===== src/rtl/mux_rr_arbiter.sv =====
// mux_rr_arbiter
//   Round-robin arbiter and sequencer for a shared N-way mux resource. It
//   grants the resource to one requester at a time, drives the mux select
//   index, and holds the grant until the resource reports completion.
//
// Ports
//   clk        system clock, rising edge
//   rst        asynchronous active-high reset
//   i_req      request lines, bit k = requester k wants the resource
//   i_done     single-cycle completion pulse from the resource
//   o_grant    one-hot grant, zero when idle
//   o_select   binary index of the granted requester (holds when idle)
//   o_valid    resource owned (o_grant non-zero)
//   o_timeout  single-cycle pulse on forced release
//
// Optional feature macro: ARB_TIMEOUT_EN
//   When defined, a grant held for MAX_HOLD cycles without i_done is
//   released as if i_done had arrived, and o_timeout pulses. When undefined,
//   no hold counter exists and o_timeout is tied low.
//
// state | meaning
// ------+------------------------------------------------
// IDLE  | no owner; first request seen wins on next edge
// BUSY  | grant held until i_done (or forced release)

module mux_rr_arbiter #(
    parameter int NUM_REQ = 4,
    parameter int MAX_HOLD = 16,
    localparam int SELECT_BITS = (NUM_REQ > 1) ? $clog2(NUM_REQ) : 1
) (
    input  logic                   clk,
    input  logic                   rst,
    input  logic [NUM_REQ-1:0]     i_req,
    input  logic                   i_done,
    output logic [NUM_REQ-1:0]     o_grant,
    output logic [SELECT_BITS-1:0] o_select,
    output logic                   o_valid,
    output logic                   o_timeout
);

    generate
        if (NUM_REQ < 1) begin : g_bad_num_req
            $error("mux_rr_arbiter: NUM_REQ must be >= 1");
        end
        if (MAX_HOLD < 2) begin : g_bad_max_hold
            $error("mux_rr_arbiter: MAX_HOLD must be >= 2");
        end
    endgenerate

    typedef enum logic {IDLE, BUSY} state_t;

    state_t                 state_q, state_d;
    logic [NUM_REQ-1:0]     grant_q, grant_d;
    logic [SELECT_BITS-1:0] select_q, select_d;
    logic                   valid_q, valid_d;
    logic [SELECT_BITS-1:0] last_q, last_d;
    logic [SELECT_BITS-1:0] win;
    logic                   found;
    logic                   tmo_hit;
    logic                   release_now;

    // Search starts just after the last winner and wraps, so the previous
    // owner is the last candidate considered.
    always_comb begin
        win   = last_q;
        found = 1'b0;
        for (int i = 1; i <= NUM_REQ; i++) begin
            if (!found && i_req[(int'(last_q) + i) % NUM_REQ]) begin
                found = 1'b1;
                win   = SELECT_BITS'((int'(last_q) + i) % NUM_REQ);
            end
        end
    end

`ifdef ARB_TIMEOUT_EN
    localparam int CNT_W = $clog2(MAX_HOLD);

    logic [CNT_W-1:0] hold_q;
    logic             timeout_q;

    assign tmo_hit = (state_q == BUSY) && !i_done
                     && (hold_q == CNT_W'(MAX_HOLD - 1));

    // Counter never passes MAX_HOLD-1: reaching it forces a release.
    always_ff @(posedge clk or posedge rst) begin
        if (rst) begin
            hold_q    <= '0;
            timeout_q <= 1'b0;
        end else begin
            timeout_q <= tmo_hit;
            if (state_d == BUSY && (state_q == IDLE || release_now)) begin
                hold_q <= '0;
            end else if (state_q == BUSY && !release_now) begin
                hold_q <= hold_q + 1'b1;
            end
        end
    end

    assign o_timeout = timeout_q;
`else
    assign tmo_hit   = 1'b0;
    assign o_timeout = 1'b0;
`endif

    assign release_now = (state_q == BUSY) && (i_done || tmo_hit);

    always_comb begin
        state_d  = state_q;
        grant_d  = grant_q;
        select_d = select_q;
        valid_d  = valid_q;
        last_d   = last_q;
        if (state_q == IDLE || release_now) begin
            if (found) begin
                grant_d      = '0;
                grant_d[win] = 1'b1;
                select_d     = win;
                valid_d      = 1'b1;
                last_d       = win;
                state_d      = BUSY;
            end else if (state_q == BUSY) begin
                // select_q deliberately holds its last value
                grant_d = '0;
                valid_d = 1'b0;
                state_d = IDLE;
            end
        end
    end

    always_ff @(posedge clk or posedge rst) begin
        if (rst) begin
            state_q  <= IDLE;
            grant_q  <= '0;
            select_q <= '0;
            valid_q  <= 1'b0;
            last_q   <= SELECT_BITS'(NUM_REQ - 1);
        end else begin
            state_q  <= state_d;
            grant_q  <= grant_d;
            select_q <= select_d;
            valid_q  <= valid_d;
            last_q   <= last_d;
        end
    end

    assign o_grant  = grant_q;
    assign o_select = select_q;
    assign o_valid  = valid_q;

endmodule


===== config.mk =====
export PLATFORM = asap7
export DESIGN_NAME = mux_rr_arbiter
export DESIGN_NICKNAME = d
export VERILOG_FILES = /design/src/rtl/mux_rr_arbiter.sv
export SDC_FILE = /design/constraint.sdc
export NUM_CORES = 1
export LEC_CHECK = 0
export BUFFER_PORTS_ARGS = -buffer_cell BUFx3_ASAP7_75t_R
export CAP_MARGIN = 40
export CORE_UTILIZATION = 57
export CORNER = BC
export DETAILED_ROUTE_END_ITERATION = 8
export HOLD_SLACK_MARGIN = 5.0
export PLACE_DENSITY = 0.83
export SYNTH_ARGS = -nofsm -noshare
export SYNTH_HDL_FRONTEND = slang
export SYNTH_SLANG_ARGS = --single-unit
export TNS_END_PERCENT = 20

===== constraint.sdc =====
# times in ps, capacitances in fF
create_clock -name clk -period 270 [get_ports clk]
set_clock_uncertainty 10 [all_clocks]
set_input_delay 13.5 -clock clk [delete_from_list [all_inputs] [get_ports clk]]
set_output_delay 13.5 -clock clk [all_outputs]
set_load 10 [all_outputs]

==> impl_metrics.yaml, run 1 <==
drt:
  drc: 0
  m3_wirelength_um: 74
  top_layer_used: "M5"
  m4WireLength_um: 14
  first_pass_iters: 3
  viasPerCell: 5.774
  drtAntennaViolNets: 0
  vias: 716
  wl_um: 155
  drt-initial-drc-count: 15
  wirelength_m2_um: 55
  routedWlPerCell_um: 1.250
cells_and_area:
  regArea_um2: 3.791
  final_cell_mix: "BUFx3, INVx1, DFFASRHQNx1, TIEHIx1"
  antennaDiodeCount: 0
  nFillCells: 85
  syn_to_final_growth_pct: 24.47
  nNetsFinal: 105
  multi_input_area_um2: 4.680
  final_common_cell: "BUFx3"
  stdcell_count: 124
  design_area_um2: 11.87
  drive_gt1_share_pct: 34.38
pwr:
  combinationalPowerShare_pct: 49.4
  p_per_area_mw_per_mm2: 19090
  vdd_ir_drop_max_mv: 3.718
  swShare_pct: 44.69
  leakagePower_nw: 5.697
  p_int_mw: 0.1253
  pwr-share-seq_pct: 35.8
  switching_power_mw: 0.1012
  power_mw: 0.2265
  pwr-share-clk_pct: 14.7
placed_design:
  gp_congestion: 0.4943
  io_buffers: 13
  post-dp-hpwl_um: 121.3
  dpl_cell_area_um2: 11.43
  dp.cells: 118
die:
  ios: 15
  core-area_um2: 15.31
  die_h_um: 6.090
  dieArea_um2: 37.09
  die_w_um: 6.090
  initial_core_util_pct: 62.28
  rows: 14
grt:
  grt_max_degree: 12
  grt_use_total_pct: 5.976
  grt_pass1_wl_um: 270
  grt_pass1_vias: 693
  overflow: 0
yosys:
  syn_area_um2: 9.535
  synth_comb_area_leader: "simple AND/OR/NAND/NOR gates"
  yosysWarnings: 1
  avgSynthCellArea_um2: 0.1306
  synth_fa_ha_area_share_pct: 0
  synthSimpleGateAreaFrac_pct: 25.54
  synth-seq-cells: 10
  synth_ff_type: "DFFASRHQNx1"
  synth_seq_area_share_pct: 39.76
  synth_compound_area_share_pct: 23.55
  synthCells: 73
  synthXorXnorAreaFrac_pct: 0
  async_flop_share_pct: 100.0
  yosysUniqueCellTypes: 24
setup_path:
  cp.arrival_ps: 204
  r2r_slack_ps: 72
  worstPathRequired_ps: 276
  slowest_stage: "DFFASRHQNx1"
  endpoint_kind: "register"
  cpMostUsedCell: "OA211x2"
  cpLargestDelayFamily: "compound AO/OA/AOI/OAI gates"
  r2r_start: "last_q[1]"
  crit_chain: "OR3x1 -> OA211x2 -> OA211x2 -> AOI21x1"
  r2r_end: "last_q[0]"
  cp.buffers_inverters: 0
  startpoint_type: "register"
  critPathKind: "register to register"
  slowest_delay_ps: 67
  crit_fanout: 9
  reg2regPathDepth: 4
timing:
  final.min_clock_period_ps: 198.3
  finalHoldViolCount: 0
  rsz0062_at_grt: "false"
  maxSlewHeadroom_pct: 79.09
  fin_crit_sh_pct: 73.43
  fin_setup_tns_ps: 0
  tightest_slew_ps: 66.92
  max_freq_mhz: 5044
  finalMaxSlewViolations: 0
  setup_viol: 0
worst_hold_path:
  min_path_type: "input port to register"
  min_from: "i_done"
  min_path_cells: 4
  hold_end: "o_valid"
job:
  drv_cap: 0
cts:
  clkLatencyLatePin_ps: 29
  cts_buffers: 3
  hold_buffers: 3
  postCtsSetupBuffers: 0
  clock_sinks: 10
  clkTransAtPathRegs_ps: 14
  cts_resized: 0
  htreeDepth: 1
  clockBufferDepth: 2
  root_buffer: "BUFx2"
  cts_tree: "built"
outcome:
  status: "finished clean"
==> cells by family after synthesis <==
family                 Yosys count
other                            2
AND/OR/NAND/NOR                 25
AO/OA/AOI/OAI                   19
buffers and inverters           17
flip-flops                      10
==> sequential cells by signal (all words and copies together) (netlist names) <==
register,count
state_q,1
o_select,2
o_grant,4
o_valid,1
last_q,2
==> through the flow <==
step           hold slack (ps)  setup slack (ps)  utilization [%]
2_1_floorplan            2.496             89.94                -
3_3_place_gp             16.64             75.82            74.67
3_5_place_dp             17.18             73.66            74.67
4_1_cts                  8.734             71.18            77.52
5_1_grt                  9.675             66.94            77.52
6_report                 9.095             71.74            77.52
==> synthesized netlist by cell type (2+ instances only) <==
cell | instances | area, µm²
AO21x1 | 3 | 0.2624
AOI21x1 | 5 | 0.5832
BUFx2 | 3 | 0.2187
DFFASRHQNx1 | 10 | 3.791
INVx1 | 12 | 0.5249
NAND2x1 | 6 | 0.5249
NAND3x1 | 2 | 0.3208
NOR2x1 | 5 | 0.4374
OA211x2 | 5 | 0.5832
OA33x2 | 2 | 0.2916
OR2x2 | 2 | 0.1750
OR3x1 | 5 | 0.4374
OR3x2 | 2 | 0.2041
==> layout make-up <==
class	instances	area share, %
well taps	28	6.880
repair buffers	16	11.43
flip-flops and latches	10	31.94
multi-input cells	44	39.43
clock buffers	3	1.843
tie cells	11	4.054
inverters	12	4.423
==> tightest hold or removal path: stages <==
cell	delay (ps)
BUFx2	10
BUFx3	16
AO21x1	15
NAND2x1	6
==> power groups by stage <==
| stage | Clock, mW | Sequential, mW | Combinational [mW] |
|---|---|---|---|
| after floorplan | 0 | 0.0762 | 0.0980 |
| after global placement | 0 | 0.0820 | 0.111 |
| after detailed placement | 0 | 0.0822 | 0.111 |
| after CTS | 0.0333 | 0.0811 | 0.112 |
| after global routing | 0.0352 | 0.0822 | 0.116 |
| final | 0.0334 | 0.0811 | 0.112 |
==> routing by layer <==
layer  global-route usage [%]  up-vias
M1                          -      281
M2                      11.67      381
M3                      11.79       38
M4                      2.834       16
M5                      3.155        0
M6                          0        0
M7                          0        -
==> how the worst max path moves through the flow <==
stage	endpoint	from	cells after the start	slack, ps
global route	o_select[0]	last_q[1]	4	67
global placement	o_select[0]	last_q[1]	4	76
detailed placement	o_select[0]	last_q[1]	4	74
CTS	last_q[0]	last_q[1]	4	71
finish	last_q[0]	last_q[1]	4	72
floorplan	last_q[0]	last_q[0]	5	90
Power figures use the tool's default switching activity.
==> inputs of run 2 (changes only) <==
--- a/config.mk
+++ b/config.mk
@@ -7,11 +7,11 @@
 export LEC_CHECK = 0
 export BUFFER_PORTS_ARGS = -buffer_cell BUFx3_ASAP7_75t_R
 export CAP_MARGIN = 40
-export CORE_UTILIZATION = 57
+export CORE_UTILIZATION = 53
 export CORNER = BC
 export DETAILED_ROUTE_END_ITERATION = 8
 export HOLD_SLACK_MARGIN = 5.0
-export PLACE_DENSITY = 0.83
+export PLACE_DENSITY = 0.78
 export SYNTH_ARGS = -nofsm -noshare
 export SYNTH_HDL_FRONTEND = slang
 export SYNTH_SLANG_ARGS = --single-unit
==> constraint.sdc (replaced) <==
# times in ps, capacitances in fF
create_clock -name clk -period 200 [get_ports clk]
set_clock_uncertainty 10 [all_clocks]
set_input_delay 10 -clock clk [delete_from_list [all_inputs] [get_ports clk]]
set_output_delay 10 -clock clk [all_outputs]
set_load 10 [all_outputs]
==> impl_metrics.yaml, run 2 (synthesis results as in run 1) <==
outcome:
  status: "finished clean"
cts:
  cts_buffers: 3
  clkTransAtPathRegs_ps: 15
  clock_sinks: 10
  cts_resized: 0
  root_buffer: "BUFx2"
  clkLatencyLatePin_ps: 29
  htreeDepth: 1
  clockBufferDepth: 2
  cts_tree: "built"
die:
  die_w_um: 6.241
  core-area_um2: 17.06
  ios: 15
  rows: 15
  dieArea_um2: 38.95
  die_h_um: 6.241
  initial_core_util_pct: 55.89
drt:
  routedWlPerCell_um: 1.208
  wl_um: 157
  drtAntennaViolNets: 0
  wirelength_m2_um: 54
  first_pass_iters: 1
  drt-initial-drc-count: 0
  m4WireLength_um: 14
  m3_wirelength_um: 78
  vias: 740
  drc: 0
  viasPerCell: 5.692
grt:
  grt_use_total_pct: 5.657
  grt_pass1_wl_um: 266
  grt_pass1_vias: 692
  grt_max_degree: 12
  overflow: 0
cells_and_area:
  final_cell_mix: "BUFx3, INVx1, DFFASRHQNx1, TIEHIx1, BUFx2"
  syn_to_final_growth_pct: 29.52
  largest_reg_flops: 4
  design_area_um2: 12.35
  final_common_cell: "BUFx3"
  nFillCells: 88
  drive_gt1_share_pct: 37.00
  antennaDiodeCount: 0
  nNetsFinal: 108
placed_design:
  io_buffers: 13
  gp_congestion: 0.5047
  post-dp-hpwl_um: 130.2
  dpl_cell_area_um2: 11.66
setup_path:
  worstPathRequired_ps: 207
  r2r_slack_ps: 13
  startpoint_type: "register"
  endpoint_kind: "register"
  critPathKind: "register to register"
  crit_fanout: 5
  cp.arrival_ps: 194
worst_hold_path:
  min_path_type: "input port to asynchronous set/reset pin"
timing:
  final.min_clock_period_ps: 187.0
  fin_setup_tns_ps: 0
  rsz0062_at_grt: "false"
  setup_viol: 0
  max_freq_mhz: 5348
  finalMaxSlewViolations: 0
  maxSlewHeadroom_pct: 79.32
  tightest_slew_ps: 66.16
  fin_crit_sh_pct: 93.49
  finalHoldViolCount: 0
pwr:
  vdd_ir_drop_max_mv: 5.895
  leakagePower_nw: 6.021
  power_mw: 0.3336
  p_per_area_mw_per_mm2: 27010
job:
  drv_cap: 0
[run 2: layer usage]
layer / up-vias / share of wire (%) / GRT usage, %
M7: - / 0 / 0
M6: 0 / 0 / 0
M5: 0 / 6.4 / 2.732
M4: 12 / 8.9 / 2.897
M3: 42 / 50 / 12.04
M2: 398 / 34 / 10.12
M1: 288 / - / -
[run 2: timing repair]
| item | 4_1_cts | 5_1_grt |
|---|---|---|
| hold endpoints to repair | 19 | 0 |
| hold buffers | 4 | 0 |
| setup buffers | 0 | 0 |
[run 2: area by class of cell]
type | instances | area, µm² | share of cell area (%)
tap | 30 | 0.8748 | 7.084
clock buffer | 4 | 0.3937 | 3.188
tie | 11 | 0.4811 | 3.896
timing repair buffer | 19 | 1.604 | 12.99
sequential | 10 | 3.791 | 30.70
inverter | 12 | 0.5249 | 4.250
multi-input combinational | 44 | 4.680 | 37.90
[run 2: metrics by stage]
| step | worst slack (ps) | hold WS (ps) | utilization [%] | instances |
|---|---|---|---|---|
| floorplan | 19.94 | -1.004 | - | 82 |
| global placement | 16.40 | 12.91 | 68.38 | 122 |
| detailed placement | 14.84 | 12.97 | 68.38 | 122 |
| CTS | 13.32 | 5.302 | 72.39 | 130 |
| global route | 9.081 | 5.284 | 72.39 | 130 |
| finish | 13.03 | 4.549 | 72.39 | 130 |
[run 2: power by group]
part / internal [mW] / leakage, nW / switching, mW
logic: 0.0638 / 4.56 / 0.0983
registers: 0.0882 / 1.17 / 0.0148
clock network: 0.0424 / 0.283 / 0.0260
[run 2: worst max-delay path: stages (launching register included)]
cell	delay (ps)
DFFASRHQNx1	55
OR2x2	22
AO21x1	13
OA211x2	30
OA211x2	33
AOI21x1	11
[run 2: final timing paths]
| check | endpoint | depth (start not counted) | startpoint |
|---|---|---|---|
| setup / recovery | o_select[0] | 5 | last_q[0] |
| hold / removal | o_grant[3] | 4 | rst |
| hold reg to reg | o_select[1] | 1 | o_select[1] |
| max in group asynchronous | last_q[0] | 4 | rst |
| setup reg to reg | o_select[0] | 5 | last_q[0] |
| min in group clk | o_grant[3] | 4 | i_done |
==> inputs of run 3 (changes only) <==
--- a/config.mk
+++ b/config.mk
@@ -5,7 +5,7 @@
 export SDC_FILE = /design/constraint.sdc
 export NUM_CORES = 1
 export LEC_CHECK = 0
-export BUFFER_PORTS_ARGS = -buffer_cell BUFx3_ASAP7_75t_R
+export BUFFER_PORTS_ARGS = -buffer_cell BUFx2_ASAP7_75t_R
 export CAP_MARGIN = 40
 export CORE_UTILIZATION = 53
 export CORNER = BC
==> impl_metrics.yaml, run 3 (synthesis results as in run 1) <==
outcome:
  status: "finished clean"
die:
  ios: 15
  dieArea_um2: 38.95
  rows: 15
  initial_core_util_pct: 55.89
  core-area_um2: 17.06
  die_w_um: 6.241
  die_h_um: 6.241
cts:
  clkTransAtPathRegs_ps: 15
  cts_buffers: 3
  clock_sinks: 10
  htreeDepth: 1
  clockBufferDepth: 2
  cts_resized: 0
  cts_tree: "built"
  clkLatencyLatePin_ps: 30
  postCtsSetupBuffers: 0
  root_buffer: "BUFx2"
timing:
  setup_viol: 0
  fin_crit_sh_pct: 93.31
  finalHoldViolCount: 0
  final.min_clock_period_ps: 186.6
  rsz0062_at_grt: "false"
  finalMaxSlewViolations: 0
  maxSlewHeadroom_pct: 79.52
  tightest_slew_ps: 65.55
  fin_setup_tns_ps: 0
  max_freq_mhz: 5358
  holdWs_ps: 5.612
grt:
  grt_max_degree: 12
  overflow: 0
  grt_pass1_vias: 666
  grt_use_total_pct: 5.600
  grt_pass1_wl_um: 266
drt:
  drc: 0
  m4WireLength_um: 12
  vias: 721
  drt-initial-drc-count: 23
  wirelength_m2_um: 59
  first_pass_iters: 2
  drtAntennaViolNets: 0
  routedWlPerCell_um: 1.194
  wl_um: 154
  viasPerCell: 5.589
  m3_wirelength_um: 72
setup_path:
  crit_fanout: 5
  critPathKind: "register to register"
  cp.arrival_ps: 192
  slowest_delay_ps: 55
  crit_chain: "OR2x2 -> AO21x1 -> OA211x2 -> OA33x2 -> NAND3x1"
  startpoint_type: "register"
  worstPathRequired_ps: 205
  slowest_stage: "DFFASRHQNx1"
  endpoint_kind: "register"
  r2r_slack_ps: 13
job:
  drv_cap: 0
cells_and_area:
  syn_to_final_growth_pct: 26.76
  final_common_cell: "BUFx2"
  antennaDiodeCount: 0
  nNetsFinal: 107
  final_cell_mix: "BUFx2, INVx1, DFFASRHQNx1, TIEHIx1, NAND2x1"
  drive_gt1_share_pct: 36.36
  stdcell_count: 129
  post-route-util_pct: 70.85
  largest_reg_flops: 4
pwr:
  p_per_area_mw_per_mm2: 27040
  vdd_ir_drop_max_mv: 6.103
  leakagePower_nw: 5.677
worst_hold_path:
  min_path_type: "input port to asynchronous set/reset pin"
placed_design:
  gp_congestion: 0.4900
  io_buffers: 13
  dp.cells: 122
  post-dp-hpwl_um: 122.8
-- run 3: cell types whose count changed in the layout (fill, tap and decap cells not counted), sizes merged --
cell / before / now
BUF: 23 / 22
-- run 3: area by class of cell --
cell class | instances | area, µm²
Fill cell | 95 | 4.972
Multi-Input combinational cell | 44 | 4.680
Sequential cell | 10 | 3.791
Timing Repair Buffer | 18 | 1.341
Tap cell | 30 | 0.8748
Inverter | 12 | 0.5249
Tie cell | 11 | 0.4811
Clock buffer | 4 | 0.3937
-- run 3: power breakdown --
| group | internal [mW] | switching (mW) | total (mW) |
|---|---|---|---|
| Clock | 0.0424 | 0.0267 | 0.0691 |
| Combinational | 0.0575 | 0.0973 | 0.155 |
| Sequential | 0.0882 | 0.0147 | 0.103 |
| Total | 0.188 | 0.139 | 0.327 |
-- run 3: routing by layer --
layer | track usage [%] | up-vias | part of all wire, %
M7 | 0 | - | 0
M6 | 0 | 0 | 0
M5 | 2.732 | 0 | 5.8
M4 | 3.013 | 12 | 7.8
M3 | 10.27 | 40 | 47
M2 | 11.86 | 383 | 38
M1 | - | 286 | -
-- run 3: path summary, 6_finish.rpt --
check                            start           to  cells past startpoint
min in group clk                i_done      o_valid                      4
max in group asynchronous          rst    last_q[1]                      4
min reg2reg                o_select[1]  o_select[1]                      1
max                          last_q[0]   o_grant[3]                      5
min                                rst   o_grant[1]                      4
max reg2reg                  last_q[0]   o_grant[3]                      5
-- run 3: per-stage QoR --
stage	setup WS (ps)	power (mW)	instance area, µm²
global route	9.970	0.3363	12.09
global placement	16.46	0.2575	11.47
floorplan	19.94	0.2351	9.929
detailed placement	14.93	0.2584	11.47
CTS	13.47	0.3275	12.09
finish	13.38	0.3268	12.09
-- run 3: what timing repair did --
item                                    4_1_cts  5_1_grt
endpoints found under the setup margin        0        0
hold endpoints to repair                     17        0
hold buffers                                  3        0
-- run 3: critical path, delay by kind of cell, from the launching register on --
| family | cells | cell delay (ps) |
|---|---|---|
| simple gates | 2 | 35 |
| compound gates | 3 | 71 |
| flops | 1 | 55 |
